This run uses the ASAP7 PDK with modified .lib files. The gates' delay, capacitance and power values were changed, so the results differ from those of the original ASAP7. The other PDK files (.lef, .gds, wire RC) are unchanged.

## src/rtl/seven_seg_capture_if.sv

```systemverilog
`default_nettype none
// =====================================================================
// seven_seg_capture_if: display bus in, decoded frame out
// Revision: 1.0
// =====================================================================
interface seven_seg_capture_if #(
  parameter int NUM_DIGITS = 4
);
  logic [6:0]              seg_n;
  logic [NUM_DIGITS-1:0]   dig_sel_n;
  logic [4*NUM_DIGITS-1:0] value;
  logic                    frame_valid;
  logic [NUM_DIGITS-1:0]   digit_err;
  logic [NUM_DIGITS-1:0]   digit_blank;

  modport master (
    output seg_n, dig_sel_n,
    input  value, frame_valid, digit_err, digit_blank
  );

  modport slave (
    input  seg_n, dig_sel_n,
    output value, frame_valid, digit_err, digit_blank
  );
endinterface
`default_nettype wire

```

## src/rtl/seven_seg_capture.sv

```systemverilog
`default_nettype none
// =====================================================================
// seven_seg_capture: samples a multiplexed active-low 7-segment bus and
// rebuilds the displayed hex frame.  Revision: 1.0
// =====================================================================
module seven_seg_capture #(
  parameter int NUM_DIGITS    = 4,
  parameter int STABLE_CYCLES = 8
) (
  input  logic                clk,
  input  logic                rst_n,
  seven_seg_capture_if.slave  bus
);

  typedef enum logic [1:0] {
    S_IDLE  = 2'd0,
    S_COUNT = 2'd1,
    S_HOLD  = 2'd2
  } state_t;

  localparam int SW = 7 + NUM_DIGITS;

  logic [6:0]              seg_s1_q, seg_s2_q;
  logic [NUM_DIGITS-1:0]   sel_s1_q, sel_s2_q;
  logic [SW-1:0]           prev_q;
  state_t                  state_q, state_d;
  logic [7:0]              cnt_q, cnt_d;
  logic                    capture;

  logic [4*NUM_DIGITS-1:0] shadow_val_q;
  logic [NUM_DIGITS-1:0]   shadow_err_q, shadow_blank_q;
  logic [NUM_DIGITS-1:0]   mask_q, mask_d;
  logic [4*NUM_DIGITS-1:0] value_q;
  logic [NUM_DIGITS-1:0]   err_q, blank_q;
  logic                    fv_q;

  logic [SW-1:0]           sample;
  logic                    same;
  logic                    sel_valid;
  logic [NUM_DIGITS-1:0]   dig_hot;
  logic [5:0]              dec;
  logic                    frame_full;

  // Result layout: {blank, err, nibble}.
  function automatic logic [5:0] decode(input logic [6:0] p);
    logic [5:0] r;
    r = 6'b00_0000;
    case (p)
      7'h3F: r[3:0] = 4'h0;
      7'h06: r[3:0] = 4'h1;
      7'h5B: r[3:0] = 4'h2;
      7'h4F: r[3:0] = 4'h3;
      7'h66: r[3:0] = 4'h4;
      7'h6D: r[3:0] = 4'h5;
      7'h7D: r[3:0] = 4'h6;
      7'h07: r[3:0] = 4'h7;
      7'h7F: r[3:0] = 4'h8;
      7'h6F: r[3:0] = 4'h9;
      7'h77: r[3:0] = 4'hA;
      7'h7C: r[3:0] = 4'hB;
      7'h58: r[3:0] = 4'hC;
      7'h5E: r[3:0] = 4'hD;
      7'h79: r[3:0] = 4'hE;
      7'h71: r[3:0] = 4'hF;
      7'h00: r[5]   = 1'b1;
      default: r[4] = 1'b1;
    endcase
    return r;
  endfunction

  always_ff @(posedge clk or negedge rst_n) begin
    if (!rst_n) begin
      seg_s1_q <= 7'h7F;
      seg_s2_q <= 7'h7F;
      sel_s1_q <= '1;
      sel_s2_q <= '1;
    end else begin
      seg_s1_q <= bus.seg_n;
      seg_s2_q <= seg_s1_q;
      sel_s1_q <= bus.dig_sel_n;
      sel_s2_q <= sel_s1_q;
    end
  end

  assign sample     = {seg_s2_q, sel_s2_q};
  assign same       = (sample == prev_q);
  assign dig_hot    = ~sel_s2_q;
  assign sel_valid  = $onehot(dig_hot);
  assign dec        = decode(~seg_s2_q);
  assign frame_full = &mask_q;

  always_ff @(posedge clk or negedge rst_n) begin
    if (!rst_n) begin
      state_q <= S_IDLE;
      cnt_q   <= 8'd0;
      prev_q  <= {7'h7F, {NUM_DIGITS{1'b1}}};
    end else begin
      state_q <= state_d;
      cnt_q   <= cnt_d;
      prev_q  <= sample;
    end
  end

  always_comb begin
    state_d = state_q;
    cnt_d   = cnt_q;
    capture = 1'b0;
    case (state_q)
      S_IDLE: begin
        if (sel_valid) begin
          state_d = S_COUNT;
          cnt_d   = 8'd1;
        end else begin
          cnt_d   = 8'd0;
        end
      end
      S_COUNT: begin
        if (same) begin
          cnt_d = cnt_q + 8'd1;
          if (cnt_d == 8'(STABLE_CYCLES)) begin
            capture = 1'b1;
            state_d = S_HOLD;
          end
        end else if (sel_valid) begin
          cnt_d = 8'd1;
        end else begin
          state_d = S_IDLE;
          cnt_d   = 8'd0;
        end
      end
      S_HOLD: begin
        if (!same) begin
          if (sel_valid) begin
            state_d = S_COUNT;
            cnt_d   = 8'd1;
          end else begin
            state_d = S_IDLE;
            cnt_d   = 8'd0;
          end
        end
      end
      default: begin
        state_d = S_IDLE;
        cnt_d   = 8'd0;
      end
    endcase
  end

  // The mask clears on the copy cycle, but a simultaneous capture still lands in the new frame.
  always_comb begin
    mask_d = frame_full ? '0 : mask_q;
    if (capture) begin
      mask_d = mask_d | dig_hot;
    end
  end

  always_ff @(posedge clk or negedge rst_n) begin
    if (!rst_n) begin
      shadow_val_q   <= '0;
      shadow_err_q   <= '0;
      shadow_blank_q <= '0;
      mask_q         <= '0;
      value_q        <= '0;
      err_q          <= '0;
      blank_q        <= '0;
      fv_q           <= 1'b0;
    end else begin
      mask_q <= mask_d;
      fv_q   <= frame_full;
      if (frame_full) begin
        value_q <= shadow_val_q;
        err_q   <= shadow_err_q;
        blank_q <= shadow_blank_q;
      end
      for (int k = 0; k < NUM_DIGITS; k++) begin
        if (capture && dig_hot[k]) begin
          shadow_val_q[4*k +: 4] <= dec[3:0];
          shadow_err_q[k]        <= dec[4];
          shadow_blank_q[k]      <= dec[5];
        end
      end
    end
  end

  assign bus.value       = value_q;
  assign bus.frame_valid = fv_q;
  assign bus.digit_err   = err_q;
  assign bus.digit_blank = blank_q;

endmodule
`default_nettype wire

```

## src/flat_wrapper.sv

```systemverilog
// flat-port wrapper written by rule: the top's interface ports become plain ports
module seven_seg_capture_flat 
#(
  parameter int NUM_DIGITS    = 4,
  parameter int STABLE_CYCLES = 8
)
  (clk, rst_n, bus_seg_n, bus_dig_sel_n, bus_value, bus_frame_valid, bus_digit_err, bus_digit_blank);
  seven_seg_capture_if #(.NUM_DIGITS(NUM_DIGITS)) bus_i ();
  input  logic clk;
  input  logic rst_n;
  input wire logic [$bits(bus_i.seg_n)-1:0] bus_seg_n;
  input wire logic [$bits(bus_i.dig_sel_n)-1:0] bus_dig_sel_n;
  output wire logic [$bits(bus_i.value)-1:0] bus_value;
  output wire logic [$bits(bus_i.frame_valid)-1:0] bus_frame_valid;
  output wire logic [$bits(bus_i.digit_err)-1:0] bus_digit_err;
  output wire logic [$bits(bus_i.digit_blank)-1:0] bus_digit_blank;
  assign bus_i.seg_n = bus_seg_n;
  assign bus_i.dig_sel_n = bus_dig_sel_n;
  assign bus_value = bus_i.value;
  assign bus_frame_valid = bus_i.frame_valid;
  assign bus_digit_err = bus_i.digit_err;
  assign bus_digit_blank = bus_i.digit_blank;
  seven_seg_capture #(.NUM_DIGITS(NUM_DIGITS), .STABLE_CYCLES(STABLE_CYCLES)) u_core (.clk(clk), .rst_n(rst_n), .bus(bus_i));
endmodule
```

## config.mk

```make
export PLATFORM = asap7
export DESIGN_NAME = seven_seg_capture_flat
export DESIGN_NICKNAME = d
export VERILOG_FILES = /design/src/rtl/seven_seg_capture_if.sv /design/src/rtl/seven_seg_capture.sv /design/src/flat_wrapper.sv
export SDC_FILE = /design/constraint.sdc
export NUM_CORES = 1
export LEC_CHECK = 0
export BC_NLDM_LIB_FILES = /design/modified/asap7sc7p5t_AO_RVT_FF_nldm_211120.lib /design/modified/asap7sc7p5t_INVBUF_RVT_FF_nldm_220122.lib /design/modified/asap7sc7p5t_OA_RVT_FF_nldm_211120.lib /design/modified/asap7sc7p5t_SIMPLE_RVT_FF_nldm_211120.lib /design/modified/asap7sc7p5t_SEQ_RVT_FF_nldm_220123.lib
export BUFFER_PORTS_ARGS = -buffer_cell BUFx4_ASAP7_75t_R
export CELL_PAD_IN_SITES_DETAIL_PLACEMENT = 2
export CELL_PAD_IN_SITES_GLOBAL_PLACEMENT = 2
export CORE_ASPECT_RATIO = 1.1
export CORE_MARGIN = 3
export CORE_UTILIZATION = 39
export CORNER = BC
export CTS_BUF_LIST = BUFx2_ASAP7_75t_R
export DETAILED_ROUTE_END_ITERATION = 12
export PLACE_DENSITY = 0.84
export SLEW_MARGIN = 30
export SYNTH_ARGS = -nofsm -noshare
export SYNTH_HDL_FRONTEND = slang
export SYNTH_SLANG_ARGS = --single-unit
export TNS_END_PERCENT = 5
```

## constraint.sdc

```tcl
# times in ps, capacitances in fF
create_clock -name clk -period 225 [get_ports clk]
set_input_delay 11.25 -clock clk [delete_from_list [all_inputs] [get_ports clk]]
set_output_delay 11.25 -clock clk [all_outputs]
set_load 1 [all_outputs]
```

## asap7_excerpts/config.mk

```make
# From asap7/config.mk (excerpt)
# A value set with ?= is a default, which the design's own settings replace.
export DONT_USE_CELLS          = *x1p*_ASAP7* *xp*_ASAP7*
export DONT_USE_CELLS          += SDF* ICG*
export IO_PLACER_H             ?= M4
export IO_PLACER_V             ?= M5
export PLACE_DENSITY ?= 0.60
export MIN_ROUTING_LAYER       ?= M2
export MIN_CLK_ROUTING_LAYER   ?= M4
export MAX_ROUTING_LAYER       ?= M7
```

## asap7_excerpts/tech.lef

```lef
# From asap7/lef/asap7_tech_1x_201209.lef (excerpt)
LAYER M2
  TYPE ROUTING ;
  DIRECTION HORIZONTAL ;
  WIDTH 0.018 ;
  PITCH 0.045 0.036 ;
END M2
LAYER M3
  TYPE ROUTING ;
  DIRECTION VERTICAL ;
  PITCH 0.036 ;
  WIDTH 0.018 ;
END M3
LAYER M4
  TYPE ROUTING ;
  DIRECTION HORIZONTAL ;
  PITCH 0.048 ;
  WIDTH 0.024 ;
END M4
LAYER M5
  TYPE ROUTING ;
  DIRECTION VERTICAL ;
  PITCH 0.048 ;
  WIDTH 0.024 ;
END M5
LAYER M6
  TYPE ROUTING ;
  DIRECTION HORIZONTAL ;
  PITCH 0.064 ;
  WIDTH 0.032 ;
END M6
LAYER M7
  TYPE ROUTING ;
  DIRECTION VERTICAL ;
  PITCH 0.064 ;
  WIDTH 0.032 ;
  TYPE ROUTING ;
  DIRECTION VERTICAL ;
END M7
# From asap7/lef/asap7sc7p5t_28_R_1x_220121a.lef (excerpt)
SITE asap7sc7p5t
  CLASS CORE ;
  SIZE 0.054 BY 0.270 ;
END asap7sc7p5t
```

## asap7_excerpts/setRC.tcl

```tcl
# From asap7/setRC.tcl (excerpt)
# Resistance in kohm and capacitance in fF, per um of wire. Final timing uses extracted values instead.
set_layer_rc -layer M2 -resistance 4.62311E-02 -capacitance 1.84542E-01
set_layer_rc -layer M3 -resistance 3.63251E-02 -capacitance 1.53955E-01
set_layer_rc -layer M4 -resistance 2.03083E-02 -capacitance 1.89434E-01
set_layer_rc -layer M5 -resistance 1.93005E-02 -capacitance 1.71593E-01
set_layer_rc -layer M6 -resistance 1.18619E-02 -capacitance 1.76146E-01
set_layer_rc -layer M7 -resistance 1.25311E-02 -capacitance 1.47030E-01
set_wire_rc -signal -resistance 3.23151E-02 -capacitance 1.73323E-01
set_wire_rc -clock -resistance 5.13971E-02 -capacitance 1.44549E-01
```

## asap7_excerpts/modified/cells.lib

```liberty
/* modified .lib: these are not the original PDK's values */
/* Excerpt of the modified library that the flow read. Cells: for some kinds of gate, the type with
   the most total area after synthesis of the first run. Some cells of the worst setup path after
   synthesis of the first run are included. Delay tables are given for some arcs of that path, cut
   to the rows and columns near its slews and loads. Where several tables fit an arc's edges, the
   slowest sets its delay; tables that set no delay on this path are left out. The other tables are
   samples, cut to their first index points. All files have the units and conditions of the first.
   Everything else is left out. */
/* /design/modified/asap7sc7p5t_AO_RVT_FF_nldm_211120.lib (modified) */
library (asap7sc7p5t_AO_RVT_FF_nldm_211120) {
  delay_model : table_lookup;
  capacitive_load_unit (1,ff);
  leakage_power_unit : "1pW";
  time_unit : "1ps";
  voltage_unit : "1V";
  nom_voltage : 0.77;
  lu_table_template (delay_template_7x7_x1) {
    variable_1 : input_net_transition;
    variable_2 : total_output_net_capacitance;
  }
  cell (AO221x1_ASAP7_75t_R) {
    area : 0.1458;
    leakage_power () {
      value : 100.924;
    }
    pin (Y) {
      direction : output;
      function : "(A1 * A2) + (B1 * B2) + (C)";
      timing () {
        related_pin : "A1";
        timing_sense : positive_unate;
        timing_type : combinational;
        cell_rise (delay_template_7x7_x1) {
          index_1 ("5, 10, 20");
          index_2 ("0.72, 1.44");
          values ( \
            "26.8588, 30.3056", \
            "28.6647, 32.1161", \
            "32.7602, 36.1982" \
          );
        }
      }
    }
    pin (A1) {
      direction : input;
      capacitance : 0.492934;
      rise_capacitance : 0.485867;
      fall_capacitance : 0.492934;
    }
    pin (A2) {
      direction : input;
      capacitance : 0.460799;
      rise_capacitance : 0.458126;
      fall_capacitance : 0.460799;
    }
    pin (B1) {
      direction : input;
      capacitance : 0.536209;
      rise_capacitance : 0.536196;
      fall_capacitance : 0.536209;
    }
    pin (B2) {
      direction : input;
      capacitance : 0.505331;
      rise_capacitance : 0.505331;
      fall_capacitance : 0.50056;
    }
    pin (C) {
      direction : input;
      capacitance : 0.502347;
      rise_capacitance : 0.495087;
      fall_capacitance : 0.502347;
    }
  }
}
/* /design/modified/asap7sc7p5t_INVBUF_RVT_FF_nldm_220122.lib (modified) */
library (asap7sc7p5t_INVBUF_RVT_FF_nldm_211120) {
  lu_table_template (delay_template_7x7_x1) {
    variable_1 : input_net_transition;
    variable_2 : total_output_net_capacitance;
  }
  cell (BUFx2_ASAP7_75t_R) {
    area : 0.0729;
    leakage_power () {
      value : 86.9786;
    }
    pin (Y) {
      direction : output;
      function : "A";
    }
    pin (A) {
      direction : input;
      capacitance : 0.652057;
      rise_capacitance : 0.652057;
      fall_capacitance : 0.651678;
    }
  }
  cell (BUFx3_ASAP7_75t_R) {
    area : 0.08748;
    pin (Y) {
      direction : output;
      function : "A";
      timing () {
        related_pin : "A";
        timing_sense : positive_unate;
        timing_type : combinational;
        cell_fall (delay_template_7x7_x1) {
          index_1 ("10, 20, 40");
          index_2 ("2.88, 5.76, 11.52");
          values ( \
            "15.7088, 18.4726, 23.3682", \
            "18.8509, 21.6199, 26.5286", \
            "23.6574, 26.5492, 31.5544" \
          );
        }
      }
    }
    pin (A) {
      direction : input;
      capacitance : 0.78367;
      rise_capacitance : 0.783504;
      fall_capacitance : 0.78367;
    }
  }
  cell (INVx1_ASAP7_75t_R) {
    area : 0.04374;
    leakage_power () {
      value : 53.8167;
    }
    pin (Y) {
      direction : output;
      function : "!A";
      timing () {
        related_pin : "A";
        timing_sense : negative_unate;
        timing_type : combinational;
        cell_rise (delay_template_7x7_x1) {
          index_1 ("5, 10, 20");
          index_2 ("0.72, 1.44");
          values ( \
            "4.68473, 6.46604", \
            "6.01789, 7.98289", \
            "7.90457, 10.5147" \
          );
        }
      }
    }
    pin (A) {
      direction : input;
      capacitance : 0.717902;
      rise_capacitance : 0.717862;
      fall_capacitance : 0.717902;
    }
  }
}
/* /design/modified/asap7sc7p5t_OA_RVT_FF_nldm_211120.lib (modified) */
library (asap7sc7p5t_OA_RVT_FF_nldm_211120) {
  lu_table_template (delay_template_7x7_x1) {
    variable_1 : input_net_transition;
    variable_2 : total_output_net_capacitance;
  }
  power_lut_template (power_template_7x7_x1) {
    variable_1 : input_transition_time;
    variable_2 : total_output_net_capacitance;
  }
  cell (OA21x2_ASAP7_75t_R) {
    area : 0.10206;
    leakage_power () {
      value : 201.268;
    }
    pin (Y) {
      direction : output;
      function : "(A1 * B) + (A2 * B)";
      timing () {
        related_pin : "A1";
        timing_sense : positive_unate;
        timing_type : combinational;
        cell_fall (delay_template_7x7_x1) {
          index_1 ("20, 40");
          index_2 ("1.44, 2.88, 5.76");
          values ( \
            "18.6343, 20.9093, 24.6725", \
            "21.8324, 24.1813, 28.0632" \
          );
        }
      }
      internal_power () {
        related_pin : "B";
        when : "(!A1 * A2)";
        rise_power (power_template_7x7_x1) {
          index_1 ("5, 10");
          index_2 ("1.44, 2.88");
          values ( \
            "0.190146, 0.198946", \
            "0.184979, 0.193195" \
          );
        }
      }
    }
    pin (A1) {
      direction : input;
      capacitance : 0.680193;
      rise_capacitance : 0.671132;
      fall_capacitance : 0.680193;
    }
    pin (A2) {
      direction : input;
      capacitance : 0.713339;
      rise_capacitance : 0.713339;
      fall_capacitance : 0.713263;
    }
    pin (B) {
      direction : input;
      capacitance : 0.699953;
      rise_capacitance : 0.699953;
      fall_capacitance : 0.692177;
    }
  }
}
/* /design/modified/asap7sc7p5t_SIMPLE_RVT_FF_nldm_211120.lib (modified) */
library (asap7sc7p5t_SIMPLE_RVT_FF_nldm_250407) {
  lu_table_template (delay_template_7x7) {
    variable_1 : input_net_transition;
    variable_2 : total_output_net_capacitance;
  }
  power_lut_template (power_template_7x7) {
    variable_1 : input_transition_time;
    variable_2 : total_output_net_capacitance;
  }
  cell (AND3x1_ASAP7_75t_R) {
    area : 0.08748;
    cell_leakage_power : 78.0236;
    leakage_power () {
      value : 78.0236;
    }
    pin (Y) {
      direction : output;
      function : "(A * B * C)";
      timing () {
        related_pin : "A";
        timing_sense : positive_unate;
        timing_type : combinational;
        cell_rise (delay_template_7x7) {
          index_1 ("5, 10, 20");
          index_2 ("0.72, 1.44, 2.88");
          values ( \
            "12.6672, 14.7259, 18.2413", \
            "13.677, 15.7243, 19.2343", \
            "15.6788, 17.7368, 21.2579" \
          );
        }
      }
    }
    pin (A) {
      direction : input;
      capacitance : 0.757854;
      rise_capacitance : 0.75681;
      fall_capacitance : 0.757854;
    }
    pin (B) {
      direction : input;
      capacitance : 0.710439;
      rise_capacitance : 0.710439;
      fall_capacitance : 0.69748;
    }
    pin (C) {
      direction : input;
      capacitance : 0.748684;
      rise_capacitance : 0.748684;
      fall_capacitance : 0.734834;
    }
  }
  cell (MAJx2_ASAP7_75t_R) {
    area : 0.13122;
    cell_leakage_power : 139.002;
    leakage_power () {
      value : 139.002;
    }
    pin (Y) {
      direction : output;
      function : "(A * B) + (A * C) + (B * C)";
      timing () {
        related_pin : "A";
        timing_sense : positive_unate;
        timing_type : combinational;
        cell_rise (delay_template_7x7) {
          index_1 ("5, 10");
          index_2 ("1.44, 2.88, 5.76");
          values ( \
            "13.3966, 15.4693, 19.015", \
            "14.561, 16.6304, 20.1674" \
          );
        }
      }
    }
    pin (A) {
      direction : input;
      capacitance : 0.759102;
      rise_capacitance : 0.759102;
      fall_capacitance : 0.75875;
    }
    pin (B) {
      direction : input;
      capacitance : 1.4383;
      rise_capacitance : 1.4256;
      fall_capacitance : 1.4383;
    }
    pin (C) {
      direction : input;
      capacitance : 1.23862;
      rise_capacitance : 1.23569;
      fall_capacitance : 1.23862;
    }
  }
  cell (NAND2x1_ASAP7_75t_R) {
    area : 0.08748;
    cell_leakage_power : 143.125;
    leakage_power () {
      value : 143.125;
    }
    pin (Y) {
      direction : output;
      function : "(!A) + (!B)";
      timing () {
        related_pin : "A";
        timing_sense : negative_unate;
        timing_type : combinational;
        cell_rise (delay_template_7x7) {
          index_1 ("5, 10");
          index_2 ("0.72, 1.44, 2.88");
          values ( \
            "8.53043, 10.7329, 15.0142", \
            "10.3334, 12.549, 16.8595" \
          );
        }
      }
      internal_power () {
        related_pin : "B";
        rise_power (power_template_7x7) {
          index_1 ("5, 10, 20");
          index_2 ("0.72, 1.44");
          values ( \
            "0.178704, 0.195382", \
            "0.162989, 0.177458", \
            "0.157433, 0.166089" \
          );
        }
      }
    }
    pin (A) {
      direction : input;
      capacitance : 0.906343;
      rise_capacitance : 0.906343;
      fall_capacitance : 0.87806;
    }
    pin (B) {
      direction : input;
      capacitance : 0.907662;
      rise_capacitance : 0.90631;
      fall_capacitance : 0.907662;
    }
  }
  cell (NOR3x1_ASAP7_75t_R) {
    area : 0.16038;
    cell_leakage_power : 73.2149;
    leakage_power () {
      value : 73.2149;
    }
    pin (Y) {
      direction : output;
      function : "(!A * !B * !C)";
      timing () {
        related_pin : "A";
        timing_sense : negative_unate;
        timing_type : combinational;
        cell_rise (delay_template_7x7) {
          index_1 ("5, 10, 20");
          index_2 ("0.72, 1.44, 2.88");
          values ( \
            "9.4962, 12.4179, 18.0348", \
            "11.4249, 14.3857, 20.0184", \
            "13.8615, 17.7592, 24.2185" \
          );
        }
      }
    }
    pin (A) {
      direction : input;
      capacitance : 1.19124;
      rise_capacitance : 1.19124;
      fall_capacitance : 1.18733;
    }
    pin (B) {
      direction : input;
      capacitance : 1.15909;
      rise_capacitance : 1.11819;
      fall_capacitance : 1.15909;
    }
    pin (C) {
      direction : input;
      capacitance : 1.12648;
      rise_capacitance : 1.08113;
      fall_capacitance : 1.12648;
    }
  }
  cell (OR3x1_ASAP7_75t_R) {
    area : 0.08748;
    cell_leakage_power : 117.219;
    leakage_power () {
      value : 117.219;
    }
    pin (Y) {
      direction : output;
      function : "(A) + (B) + (C)";
    }
    pin (A) {
      direction : input;
      capacitance : 0.797508;
      rise_capacitance : 0.797508;
      fall_capacitance : 0.79601;
    }
    pin (B) {
      direction : input;
      capacitance : 0.748088;
      rise_capacitance : 0.733781;
      fall_capacitance : 0.748088;
    }
    pin (C) {
      direction : input;
      capacitance : 0.788447;
      rise_capacitance : 0.772459;
      fall_capacitance : 0.788447;
    }
  }
  cell (OR4x1_ASAP7_75t_R) {
    area : 0.10206;
    pin (Y) {
      direction : output;
      function : "(A) + (B) + (C) + (D)";
      timing () {
        related_pin : "D";
        timing_sense : positive_unate;
        timing_type : combinational;
        cell_fall (delay_template_7x7) {
          index_1 ("5, 10");
          index_2 ("1.44, 2.88, 5.76");
          values ( \
            "39.4136, 45.9563, 56.9701", \
            "40.5157, 47.0515, 58.0643" \
          );
        }
      }
    }
    pin (A) {
      direction : input;
      capacitance : 0.801455;
      rise_capacitance : 0.801455;
      fall_capacitance : 0.799564;
    }
    pin (B) {
      direction : input;
      capacitance : 0.748647;
      rise_capacitance : 0.734616;
      fall_capacitance : 0.748647;
    }
    pin (C) {
      direction : input;
      capacitance : 0.747047;
      rise_capacitance : 0.731593;
      fall_capacitance : 0.747047;
    }
    pin (D) {
      direction : input;
      capacitance : 0.76914;
      rise_capacitance : 0.752337;
      fall_capacitance : 0.76914;
    }
  }
  cell (TIEHIx1_ASAP7_75t_R) {
    area : 0.04374;
    cell_leakage_power : 1.03782;
    leakage_power () {
      value : 1.03782;
    }
    pin (H) {
      direction : output;
      function : "1";
    }
  }
  cell (XOR2x2_ASAP7_75t_R) {
    area : 0.16038;
    cell_leakage_power : 298.091;
    leakage_power () {
      value : 298.091;
    }
    pin (Y) {
      direction : output;
      function : "(A * !B) + (!A * B)";
      timing () {
        related_pin : "A";
        timing_sense : positive_unate;
        timing_type : combinational;
        when : "!B";
        cell_fall (delay_template_7x7) {
          index_1 ("20, 40");
          index_2 ("1.44, 2.88");
          values ( \
            "23.236, 25.7722", \
            "28.5723, 31.1867" \
          );
        }
      }
    }
    pin (A) {
      direction : input;
      capacitance : 0.975909;
      rise_capacitance : 0.900345;
      fall_capacitance : 0.975909;
    }
    pin (B) {
      direction : input;
      capacitance : 1.06011;
      rise_capacitance : 1.06011;
      fall_capacitance : 1.0537;
    }
  }
}
/* /design/modified/asap7sc7p5t_SEQ_RVT_FF_nldm_220123.lib (modified) */
library (asap7sc7p5t_SEQ_RVT_FF_nldm_220123) {
  lu_table_template (delay_template_7x7) {
    variable_1 : input_net_transition;
    variable_2 : total_output_net_capacitance;
  }
  power_lut_template (passive_power_template_7x1) {
    variable_1 : input_transition_time;
  }
  cell (DFFASRHQNx1_ASAP7_75t_R) {
    area : 0.37908;
    leakage_power () {
      value : 366.088;
    }
    pin (QN) {
      direction : output;
      function : "IQN";
      timing () {
        related_pin : "CLK";
        timing_sense : non_unate;
        timing_type : rising_edge;
        cell_fall (delay_template_7x7) {
          index_1 ("5, 10");
          index_2 ("2.88, 5.76");
          values ( \
            "41.1458, 49.6231", \
            "42.4992, 50.9739" \
          );
        }
      }
    }
    pin (CLK) {
      direction : input;
      capacitance : 0.477994;
      rise_capacitance : 0.477994;
      fall_capacitance : 0.47781;
      internal_power () {
        when : "(!D * !RESETN * !SETN * !QN)";
        rise_power (passive_power_template_7x1) {
          index_1 ("5, 10");
          values ( \
            "0.317775, 0.313177" \
          );
        }
      }
    }
    pin (D) {
      direction : input;
      capacitance : 0.592258;
      rise_capacitance : 0.592258;
      fall_capacitance : 0.589485;
    }
    pin (RESETN) {
      direction : input;
      capacitance : 0.762764;
      rise_capacitance : 0.762764;
      fall_capacitance : 0.760288;
    }
    pin (SETN) {
      direction : input;
      capacitance : 1.10624;
      rise_capacitance : 1.104;
      fall_capacitance : 1.10624;
    }
    ff (IQN,IQNN) {
      clear : "!SETN";
      clocked_on : "CLK";
      next_state : "!D";
      preset : "!RESETN";
    }
  }
}
```

(results with the modified .lib)
[Word level (Yosys, flattened, before mapping)]
Cells that the tools add are included.
Word-level totals
  register bits after elaboration: 96
  input bits: 13
  output and inout bits: 25
  logic and storage cells: 84
Operators by class
  add/subtract/negate cells: 4
  eq/ne operators: 25
  muxes and demuxes: 19
  bitwise gates (word level): 3
  reductions and logical operators: 9
Operators with widths (number)
  $eq A7 B7 Y1 const B: 13
  $pmux W4 S15: 1
  $pmux W8 S3: 1
  $reduce_or A17 Y1: 1
  $mux W8: 2
  $eq A7 B3 Y1 const B: 2
  $eq A11 B11 Y1: 1
  $mux W2: 5
  $add A8 B1 Y8 const B: 1
  $eq A8 B4 Y1 const B: 1
  $mux W4: 2
  $reduce_and A4 Y1: 2
  $eq A7 B6 Y1 const B: 1
  $logic_not A7 Y1: 1
  $mux W1: 7
  $not A7 Y7: 1
  $pmux W2 S3: 1
  $add A1 B1 Y2: 2
  $logic_and A1 B1 Y1: 4
  $not A4 Y4: 1
  $or A4 B4 Y4: 1
  $add A3 B3 Y3: 1
  $eq A3 B1 Y1 const B: 1
  $ne A3 B2 Y1 const B: 1
  other kinds (6): 6

[Longest topological paths before layout]
Gate-level depths: netlist of the first run.
  word-level depth: 7
  depth in mapped cells: 7

[Least setup slack after synthesis of the first run]
OpenSTA, ideal clock, no wires.
  path kind: flip-flop to flip-flop
  start: register u_core.sel_s2_q[1]
  end: register u_core.shadow_val_q[0]
  setup time: 4.5 ps
  arrival time: 249.6 ps
  setup slack: -29.1 ps
  cell stages (with the launch flop): 7
  clock period less this slack: 254.1 ps
  cell sequence: DFFASRHQNx1 > XOR2x2 > OR4x1 > OR5x1 > BUFx3 > OR3x1 > OA21x2
Between the ends
  longest elaborated chain between the ends: 4
Ends and longest elaborated chain
  from (decl): line seven_seg_capture.sv:24  | logic [NUM_DIGITS-1:0] sel_s1_q, sel_s2_q;
  from (signal assigned): line seven_seg_capture.sv:81  | sel_s2_q <= sel_s1_q;
  $eq A11 B11 Y1: line seven_seg_capture.sv:86  | assign same = (sample == prev_q);
  $mux W1: line seven_seg_capture.sv:118  | if (same) begin
  $mux W1: line seven_seg_capture.sv:108  | case (state_q)
  $logic_and A1 B1 Y1: line seven_seg_capture.sv:176  | if (capture && dig_hot[k]) begin
  to (signal, indexed assignment): line seven_seg_capture.sv:177  | shadow_val_q[4*k +: 4] <= dec[3:0];
  to (decl): line seven_seg_capture.sv:30  | logic [4*NUM_DIGITS-1:0] shadow_val_q;
Every way passes these cells.
A chain may end at the register's enable or synchronous reset.

[Worst setup path after layout of the first run]
  start: register u_core.prev_q[8]
  end: register u_core.shadow_val_q[7]
Between the ends
  longest elaborated chain between the ends: 4
Ends and longest elaborated chain
  from (decl): line seven_seg_capture.sv:25  | logic [SW-1:0] prev_q;
  from (signal assigned): line seven_seg_capture.sv:96  | prev_q <= {7'h7F, {NUM_DIGITS{1'b1}}};
  from (signal assigned): line seven_seg_capture.sv:100  | prev_q <= sample;
  $eq A11 B11 Y1: line seven_seg_capture.sv:86
  $mux W1: line seven_seg_capture.sv:118
  $mux W1: line seven_seg_capture.sv:108
  $logic_and A1 B1 Y1: line seven_seg_capture.sv:176
Every way passes these cells.

[Use of the excerpt's cells after synthesis of the first run]
Cells by type
  DFFASRHQNx1: number 96, area 36.392 sq um
  OA21x2: number 49, area 5.001 sq um
  NAND2x1: number 54, area 4.724 sq um
  INVx1: number 62, area 2.712 sq um
  XOR2x2: number 12, area 1.925 sq um
  AND3x1: number 14, area 1.225 sq um
  OR3x1: number 14, area 1.225 sq um
  BUFx2: number 15, area 1.094 sq um
  AO221x1: number 6, area 0.875 sq um
  OR4x1: number 8, area 0.816 sq um
  NOR3x1: number 4, area 0.642 sq um
  BUFx3: number 2, area 0.175 sq um
  MAJx2: number 1, area 0.131 sq um
  TIEHIx1: number 1, area 0.044 sq um
  other types (18): number 76, area 8.835 sq um
  all cells: number 414, area 65.814 sq um

[Worst setup path after synthesis of the first run, arc by arc]
OpenSTA, ideal clock, no wires.
Start of the path
  path kind: flip-flop to flip-flop
  launch clock arrival: 0.0 ps
Arcs
  DFFASRHQNx1: pins CLK->QN, transitions rise->fall, input slew 0.0 ps, fanout 6, load capacitance 5.11 fF, cell delay 46.4 ps
  XOR2x2: pins A->Y, transitions fall->fall, input slew 32.9 ps, fanout 1, load capacitance 0.77 fF, cell delay 25.5 ps
  OR4x1: pins D->Y, transitions fall->fall, input slew 7.4 ps, fanout 6, load capacitance 3.93 fF, cell delay 50.5 ps
  OR5x1: pins D->Y, transitions fall->fall, input slew 35.7 ps, fanout 1, load capacitance 0.78 fF, cell delay 50.1 ps
  BUFx3: pins A->Y, transitions fall->fall, input slew 16.7 ps, fanout 7, load capacitance 5.98 fF, cell delay 20.8 ps
  OR3x1: pins B->Y, transitions fall->fall, input slew 13.5 ps, fanout 4, load capacitance 2.72 fF, cell delay 38.1 ps
  OA21x2: pins A1->Y, transitions fall->fall, input slew 25.9 ps, fanout 1, load capacitance 0.59 fF, cell delay 18.2 ps
At the end point
  arrival time: 249.6 ps
  required time: 220.5 ps
  setup slack: -29.1 ps

(results with the modified .lib)
==> results of run 1 <==
cell type report:
type / count / area share
sequential: 96 / 0.4322
timing repair buffer: 130 / 0.1361
tie: 96 / 0.04987
multi-input combinational: 234 / 0.3008
tap: 98 / 0.03394
clock buffer: 9 / 0.007792
clock inverter: 7 / 0.007100
inverter: 62 / 0.03221
worst paths after layout:
kind                                     from                      to  slack (ps)
max reg2reg                  u_core.prev_q[8]  u_core.shadow_val_q[7]         -24
min in group clk             bus_dig_sel_n[3]      u_core.sel_s1_q[3]           9
min reg2reg                u_core.seg_s1_q[2]      u_core.seg_s2_q[2]          27
max in group asynchronous               rst_n       u_core.state_q[1]         159
min                                     rst_n        u_core.prev_q[4]           8
max                          u_core.prev_q[8]  u_core.shadow_val_q[7]         -24
tightest hold or removal path: stages:
cell	delay [ps]
BUFx2	10
BUFx2	12
BUFx4	32
metal layers:
| metal | GRT usage | vias to the layer above |
|---|---|---|
| M1 | - | 1695 |
| M7 | 0 | - |
| M6 | 0 | 0 |
| M4 | 0.01672 | 22 |
| M2 | 0.1033 | 2505 |
| M3 | 0.1139 | 185 |
| M5 | 0.01068 | 0 |
cell usage after synthesis (all sizes together):
cell type and count:
NOR3 4, AOI221 2, DFFASRHQN 96, AOI21 1, AND4 5, TIEHI 1, AOI211 1, OR4 9
AND3 14, NOR2 6, OR3 14, INV 62, MAJ 1, OR5 10, AO21 8, BUF 21
OR2 4, AND2 10, AND5 6, AO221 6, XOR2 14, XNOR2 9, NAND2 54, AO32 1
OAI21 5, OA22 1, OA21 49
power by group:
part	internal [W]	total, W	switching (W)
logic	0.0000522	0.000128	0.0000761
clock network	0.0000586	0.000286	0.000228
registers	0.000392	0.000402	0.0000106
logic make-up (layout without fill, tap and decap cells):
kind of cell | Yosys count | count (layout) | synth area share
adders and majority gates | 1 | 1 | 0.001994
xor gates and xnor gates | 23 | 23 | 0.05649
other | 1 | 96 | 0.0006646
buffers and inverters | 83 | 208 | 0.06890
AOI/OAI and AO/OA | 74 | 74 | 0.1234
DFF | 96 | 96 | 0.5529
and+or+nand+nor | 136 | 136 | 0.1956
sequential cells by signal, indices dropped and copies added, names as in the netlist:
signal                  flops
u_core.shadow_err_q         4
u_core.sel_s2_q             4
u_core.state_q              2
u_core.shadow_val_q        16
u_core.bus.digit_err        4
u_core.bus.frame_valid      1
u_core.prev_q              11
u_core.cnt_q                8
u_core.seg_s2_q             7
u_core.seg_s1_q             7
u_core.bus.value           16
u_core.bus.digit_blank      4
u_core.mask_q               4
u_core.sel_s1_q             4
u_core.shadow_blank_q       4
stage by stage:
step,hold WS [ps],cell area [µm²],setup WS [ps]
after floorplan,-11.45,70.00,-25.60
after global placement,18.98,78.85,-24.84
after detailed placement,19.02,78.85,-30.51
after CTS,6.019,83.79,-19.78
after global routing,3.918,84.20,-28.92
final,7.888,84.20,-23.54
what timing repair did:
action                     in CTS  in global routing
pin swaps                      12                  2
hold endpoints to repair       53                  0
setup endpoints to repair      32                 36
setup buffers                   2                  2
hold buffers                   47                  0
gates resized for setup         3                  3
==> flow_metrics.env, run 1 <==
export IMPL_status="finished with violations"
export IMPL_violations="setup timing"
export IMPL_vias=4407
export IMPL_die_x_um=18.39
export IMPL_grt_ovfl_total=0
export IMPL_syn_cell_area_um2=65.81
export IMPL_drc=0
export IMPL_clock_path_buffers=2
export IMPL_worst_slew_pin_slew_ps=112.6
export IMPL_area_growth_pct=27.94
export IMPL_dr_pass1_iters=4
export IMPL_finalPower_w=0.0008172
export IMPL_seq_area_um2=36.39
export IMPL_io_pins=38
export IMPL_wl_m2_um=554
export IMPL_initial_core_util=0.4040
export IMPL_routed_top_layer="M5"
export IMPL_yosys_area_top_type_share=0.5529
export IMPL_finalCritPeriodShare=1.105
export IMPL_synthTopCellsByArea="DFFASRHQNx1, OA21x2, NAND2x1, INVx1, XOR2x2"
export IMPL_vias_per_cell=6.020
export IMPL_crit_chain="XOR2x1 -> OR4x2 -> OR5x1 -> BUFx3 -> OR3x1 -> OA21x2"
export IMPL_worstSetupStartpointType="flop"
export IMPL_clkSinkCount=96
export IMPL_portBuffers=37
export IMPL_nets=642
export IMPL_multi_input_area_um2=25.33
export IMPL_cts_htree_levels=3
export IMPL_coreArea_um2=162.9
export IMPL_detail_route_antenna_nets=0
export IMPL_finClkSkew_ps=6.106
export IMPL_syn_inst=414
export IMPL_num_rows=49
export IMPL_final_cell_mix="DFFASRHQNx1, TIEHIx1, INVx1, BUFx2, NAND2x1"
export IMPL_diodes=0
export IMPL_drv_slew=0
export IMPL_yosys_cell_types_count=32
export IMPL_hpwlAfterDp_um=1033
export IMPL_power_density_nw_per_um2=9705
export IMPL_required_ps=276
export IMPL_final_layout_size_suffix_gt1_frac=0.3738
export IMPL_rsz0062_at_grt="true"
export IMPL_grt_pass1_wl_um=2366
export IMPL_grt_util_all_layers=0.05093
export IMPL_worstSetupEndpointType="flop"
export IMPL_final_util=0.5169
export IMPL_crit_fanout=4
export IMPL_root_buffer="BUFx2"
export IMPL_ys_seq_elements=96
export IMPL_dieArea_um2=360.8
export IMPL_finalHoldViolCount=0
export IMPL_fin_ws_ps=-23.54
export IMPL_drt_wl_total_um=1482
export IMPL_place_inst=666
export IMPL_setup_viol=32
export IMPL_route_m3_wl_um=804
export IMPL_slew_headroom=0.6481
export IMPL_synth_top_cell_by_area="DFFASRHQNx1"
export IMPL_stdcell_count=732
export IMPL_setup_tns_ps=-529.5
export IMPL_clk_pin_slew_worst_paths_ps=36
export IMPL_grt_max_degree=40
export IMPL_fillers=1090
export IMPL_numCtsBuffers=9
export IMPL_cp_arrival_ps=299
export IMPL_dr_wl_m4_um=103
export IMPL_cts_tree="built"
export IMPL_crit_family="simple AND/OR/NAND/NOR gates"
export IMPL_worstSetupPathType="flop to flop"
export IMPL_syn_avg_cell_area_um2=0.1590
export IMPL_clock_latency_ps=54
export IMPL_reg2reg_depth=6
export IMPL_vdd_drop_max_mv=2.590
export IMPL_leakagePower_nw=69.14
export IMPL_die_h_um=19.62
export IMPL_critPathSlowestCell="OR5x1"
export IMPL_timing_fmax_mhz=4023
export IMPL_maxCapViolCount=0
export IMPL_fin_crit_ps=248.5
export IMPL_min_path_type="input port to asynchronous set/reset pin"
export IMPL_ys_warn_count=1
export IMPL_max_stage_delay_ps=50
export IMPL_gp_congestion=0.5451
export IMPL_path_depth=6
export IMPL_crit_buf_inv=1
export IMPL_dr_first_iter_drc_count=101
export IMPL_yosysSeqAreaShare=0.5529
export IMPL_grt_pass1_vias=4476
export IMPL_wl_per_cell_um=2.025
Power figures use the tool's default switching activity.
==> inputs of run 2 (changes only) <==
==> constraint.sdc (replaced) <==
# times in ps, capacitances in fF
create_clock -name clk -period 225 [get_ports clk]
set_input_delay 22.5 -clock clk [delete_from_list [all_inputs] [get_ports clk]]
set_output_delay 22.5 -clock clk [all_outputs]
set_load 1 [all_outputs]
(results with the modified .lib)
==> run 2 against run 1 <==
Net effect:
- the flow still finishes with violations (setup timing)
- register-to-register slack worse by 7 ps
- maximum frequency decreased by 2.7%
- critical path depth unchanged
- cell area shrank 0.61%
- via count shrank 0.39%
- final cell count fell by 1.6%
- largest cell class unchanged
- largest power group unchanged
- die area unchanged
- combinational power about the same
==> flow_metrics.env, run 2 (synthesized netlist as in run 1, its figures left out) <==
export IMPL_finClkSkew_ps=7.620
export IMPL_place_inst=667
export IMPL_diodes=0
export IMPL_stdcell_count=720
export IMPL_power_density_nw_per_um2=9962
export IMPL_fin_ws_ps=-30.48
export IMPL_cp_arrival_ps=299
export IMPL_rsz0062_at_grt="true"
export IMPL_area_growth_pct=27.16
export IMPL_crit_fanout=5
export IMPL_worst_slew_pin_slew_ps=111.5
export IMPL_slew_headroom=0.6517
export IMPL_clock_latency_ps=58
export IMPL_grt_pass1_wl_um=2395
export IMPL_numCtsBuffers=9
export IMPL_wl_per_cell_um=2.081
export IMPL_leakagePower_nw=68.57
export IMPL_setup_tns_ps=-579.4
export IMPL_vdd_drop_max_mv=2.620
export IMPL_cts_tree="built"
export IMPL_grt_ovfl_total=0
export IMPL_coreArea_um2=162.9
export IMPL_maxCapViolCount=0
export IMPL_drt_wl_total_um=1498
export IMPL_violations="setup timing"
export IMPL_gp_congestion=0.5420
export IMPL_setup_viol=32
export IMPL_cts_htree_levels=3
export IMPL_dieArea_um2=360.8
export IMPL_fin_crit_ps=255.5
export IMPL_finalCritPeriodShare=1.135
export IMPL_clock_path_buffers=2
export IMPL_required_ps=268
export IMPL_die_h_um=19.62
export IMPL_clkSinkCount=96
export IMPL_status="finished with violations"
export IMPL_final_cell_mix="DFFASRHQNx1, TIEHIx1, INVx1, NAND2x1, OA21x2"
export IMPL_nets=630
export IMPL_final_layout_size_suffix_gt1_frac=0.3617
export IMPL_vias=4390
export IMPL_min_path_type="input port to asynchronous set/reset pin"
export IMPL_grt_pass1_vias=4507
export IMPL_worstSetupEndpointType="flop"
export IMPL_io_pins=38
export IMPL_root_buffer="BUFx2"
export IMPL_timing_fmax_mhz=3914
export IMPL_portBuffers=37
export IMPL_clk_pin_slew_worst_paths_ps=38
export IMPL_detail_route_antenna_nets=0
export IMPL_worstSetupStartpointType="flop"
export IMPL_dr_first_iter_drc_count=102
export IMPL_initial_core_util=0.4040
export IMPL_worstSetupPathType="flop to flop"
export IMPL_finalHoldViolCount=0
export IMPL_hpwlAfterDp_um=1057
export IMPL_grt_max_degree=40
export IMPL_drc=0
export IMPL_num_rows=49
export IMPL_grt_util_all_layers=0.05186
export IMPL_die_x_um=18.39
export IMPL_drv_slew=0
export IMPL_vias_per_cell=6.097
export IMPL_dr_pass1_iters=2
## run 2: changes by cell type in the layout (fill, tap and decap cells not counted), moves of 2 or more
cell | previous run | this run
NAND2x1 | 51 | 54
NAND2x2 | 3 | 0
BUFx2 | 56 | 44
INVx3 | 2 | 0
## run 2: metal layers
layer / up-vias / wire length, µm / global-route usage
M7: - / 0 / 0
M6: 0 / 0 / 0
M5: 0 / 20 / 0.01233
M4: 24 / 116 / 0.01983
M3: 201 / 803 / 0.1148
M2: 2496 / 557 / 0.1028
M1: 1669 / - / -
## run 2: layout make-up
cell class                 instances  area, µm²
clock buffer                       9     0.6561
clock inverter                     7      1.108
fill                            1028      79.20
inverter                          62      2.712
multi-input combinational        234      25.18
sequential                        96      36.39
tap                               98      2.858
tie                               96      4.199
timing repair buffer             118      10.59
## run 2: worst paths after layout
check,start,endpoint,slack [ps],depth (start not counted)
max,u_core.prev_q[5],u_core.cnt_q[4],-30,6
min,rst_n,u_core.prev_q[1],3,2
max reg2reg,u_core.prev_q[5],u_core.cnt_q[4],-30,6
min reg2reg,u_core.sel_s1_q[2],u_core.sel_s2_q[2],25,1
max in group asynchronous,rst_n,u_core.shadow_err_q[0],177,3
min in group clk,bus_seg_n[3],u_core.seg_s1_q[3],6,4
## run 2: metrics by stage
stage | instance area [µm²] | setup slack [ps] | hold WS, ps | power, W | utilization
CTS | 83.44 | -26.76 | 3.564 | 0.0008307 | 0.5123
global placement | 78.94 | -25.22 | 27.20 | 0.0005199 | 0.4846
detailed placement | 78.94 | -28.90 | 27.49 | 0.0005224 | 0.4846
global route | 83.69 | -35.24 | 1.389 | 0.0008642 | 0.5138
floorplan | 70.00 | -25.60 | -0.1968 | 0.0004867 | -
finish | 83.69 | -30.48 | 3.177 | 0.0008337 | 0.5138
## run 2: critical path, cell delays in order (launching register included)
cell and delay (ps):
DFFASRHQNx1 46, XOR2x2 23, OR4x2 47, OR5x2 65
BUFx3 23, AOI211x1 13, AO221x1 24
## run 2: power breakdown
group	switching [W]	leakage [nW]	internal [W]
Combinational	0.0000746	47.7	0.0000499
Sequential	0.0000108	19.6	0.000392
Clock	0.000244	1.28	0.0000627
## run 2: timing repair
| action | in CTS | in global routing |
|---|---|---|
| endpoints found under the setup margin | 32 | 36 |
| endpoints found under the hold margin | 49 | 0 |
| hold buffers | 35 | 0 |
| setup buffers | 2 | 0 |
| pin swaps | 13 | 1 |
| gates resized for setup | 1 | 4 |
==> inputs of run 3 (changes only) <==
==> constraint.sdc (replaced) <==
# times in ps, capacitances in fF
create_clock -name clk -period 225 [get_ports clk]
set_input_delay 45 -clock clk [delete_from_list [all_inputs] [get_ports clk]]
set_output_delay 45 -clock clk [all_outputs]
set_load 1 [all_outputs]
(results with the modified .lib)
==> run 3 against run 2 <==
Net effect:
- the run still ends with setup timing unresolved
- combinational power down 9.6%
- core utilization down 1.6 points
- maximum frequency up 1.1%
- final cell count down 3.2%
- sequential cell count unchanged
- critical endpoint unchanged
- highest routed layer unchanged
==> flow_metrics.env, run 3 (synthesized netlist as in run 1, its figures left out) <==
export IMPL_detail_route_antenna_nets=0
export IMPL_vdd_drop_max_mv=2.663
export IMPL_drv_slew=0
export IMPL_cts_htree_levels=3
export IMPL_initial_core_util=0.4040
export IMPL_final_cell_mix="DFFASRHQNx1, TIEHIx1, INVx1, NAND2x1, OA21x2"
export IMPL_hpwlAfterDp_um=1050
export IMPL_clock_latency_ps=54
export IMPL_root_buffer="BUFx2"
export IMPL_num_rows=49
export IMPL_status="finished with violations"
export IMPL_rsz0062_at_grt="true"
export IMPL_die_x_um=18.39
export IMPL_critPathSlowestCell="OR5x2"
export IMPL_clkSinkCount=96
export IMPL_finalCritPeriodShare=1.123
export IMPL_crit_buf_inv=1
export IMPL_dr_first_iter_drc_count=60
export IMPL_final_layout_size_suffix_gt1_frac=0.3339
export IMPL_crit_chain="XOR2x1 -> OR4x2 -> OR5x2 -> BUFx3 -> AOI211x1 -> AO221x1"
export IMPL_fin_ws_ps=-27.79
export IMPL_dr_pass1_iters=4
export IMPL_dieArea_um2=360.8
export IMPL_wl_per_cell_um=1.901
export IMPL_worstSetupStartpointType="flop"
export IMPL_grt_util_all_layers=0.04536
export IMPL_drc=0
export IMPL_setup_viol=32
export IMPL_coreArea_um2=162.9
export IMPL_numCtsBuffers=9
export IMPL_timing_hold_ws_ps=5.950
export IMPL_fin_crit_ps=252.8
export IMPL_leakagePower_nw=66.77
export IMPL_startpoint="u_core.seg_s2_q[4]"
export IMPL_maxCapViolCount=0
export IMPL_drt_wl_total_um=1325
export IMPL_crit_family="simple AND/OR/NAND/NOR gates"
export IMPL_worstSetupPathType="flop to flop"
export IMPL_grt_pass1_vias=4219
export IMPL_final_util=0.4980
export IMPL_clock_path_buffers=2
export IMPL_grt_max_degree=41
export IMPL_grt_ovfl_total=0
export IMPL_violations="setup timing"
export IMPL_power_density_nw_per_um2=9753
export IMPL_finalPower_w=0.0007912
export IMPL_die_h_um=19.62
export IMPL_reg2reg_depth=6
export IMPL_dp_slack_ps=-30.98
export IMPL_area_growth_pct=23.26
export IMPL_r2r_slack_ps=-28
export IMPL_cp_arrival_ps=294
export IMPL_crit_fanout=5
export IMPL_portBuffers=37
export IMPL_max_stage_delay_ps=64
export IMPL_slew_headroom=0.5425
export IMPL_min_path_type="input port to flop"
export IMPL_finClkSkew_ps=5.969
export IMPL_worst_slew_pin_slew_ps=146.4
export IMPL_required_ps=267
export IMPL_cts_tree="built"
export IMPL_crit_path_end="u_core.cnt_q[4]"
export IMPL_finalHoldViolCount=0
export IMPL_grt_pass1_wl_um=2137
export IMPL_gp_congestion=0.5416
export IMPL_r2r_end="u_core.cnt_q[4]"
export IMPL_path_depth=6
export IMPL_worstSetupEndpointType="flop"
export IMPL_io_pins=38
export IMPL_vias=4195
export IMPL_timing_fmax_mhz=3956
export IMPL_reg2reg_from="u_core.seg_s2_q[4]"
export IMPL_vias_per_cell=6.019
export IMPL_nets=607
export IMPL_clk_pin_slew_worst_paths_ps=35
export IMPL_diodes=0
## run 3: worst min path at each step
stage | cells past startpoint | from | end | slack (ps)
2_1_floorplan | 0 | rst_n | u_core.prev_q[0] | 22
4_1_cts | 2 | bus_dig_sel_n[3] | u_core.sel_s1_q[3] | 3
3_3_place_gp | 1 | u_core.sel_s1_q[1] | u_core.sel_s2_q[1] | 27
3_5_place_dp | 1 | u_core.seg_s1_q[2] | u_core.seg_s2_q[2] | 28
5_1_grt | 2 | bus_dig_sel_n[0] | u_core.sel_s1_q[0] | 0.3
6_report | 2 | bus_dig_sel_n[0] | u_core.sel_s1_q[0] | 6
## run 3: through the flow
| step | instance area, µm² | std cells | setup TNS, ps |
|---|---|---|---|
| 6_report | 81.12 | 697 | -492.1 |
| 5_1_grt | 81.12 | 697 | -668.3 |
| 4_1_cts | 80.73 | 692 | -512.6 |
| 3_5_place_dp | 78.70 | 665 | -581.7 |
| 3_3_place_gp | 78.70 | 665 | -467.8 |
| 2_1_floorplan | 70.00 | 509 | -509.8 |
## run 3: layout make-up
class / instances / area, µm²
well taps: 98 / 2.858
tie cells: 96 / 4.199
clock inverters: 6 / 0.4811
clock buffers: 10 / 0.7290
flip-flops and latches: 96 / 36.39
repair buffers: 95 / 8.763
fillers: 1040 / 81.76
inverters: 62 / 2.712
multi-input cells: 234 / 24.99
## run 3: power by group
part	switching, W	internal (W)	leakage [nW]
Sequential	0.0000104	0.000392	19.6
Combinational	0.0000687	0.0000446	46.2
Clock	0.000217	0.0000582	1.00
Total	0.000297	0.000495	66.8
## run 3: layer usage
| metal | wire length [µm] | up-vias | global-route usage |
|---|---|---|---|
| M2 | 514 | 2405 | 0.09310 |
| M4 | 92 | 21 | 0.01704 |
| M5 | 19 | 0 | 0.01046 |
| M7 | 0 | - | 0 |
| M1 | - | 1624 | - |
| M6 | 0 | 0 | 0 |
| M3 | 699 | 145 | 0.09813 |
## run 3: timing repair
item / 4_1_cts / 5_1_grt
hold buffers: 11 / 5
gates cloned: 0 / 0
setup buffers: 0 / 0
setup endpoints to repair: 32 / 35
resized for setup: 1 / 1
pin swaps: 9 / 1
endpoints found under the hold margin: 11 / 5
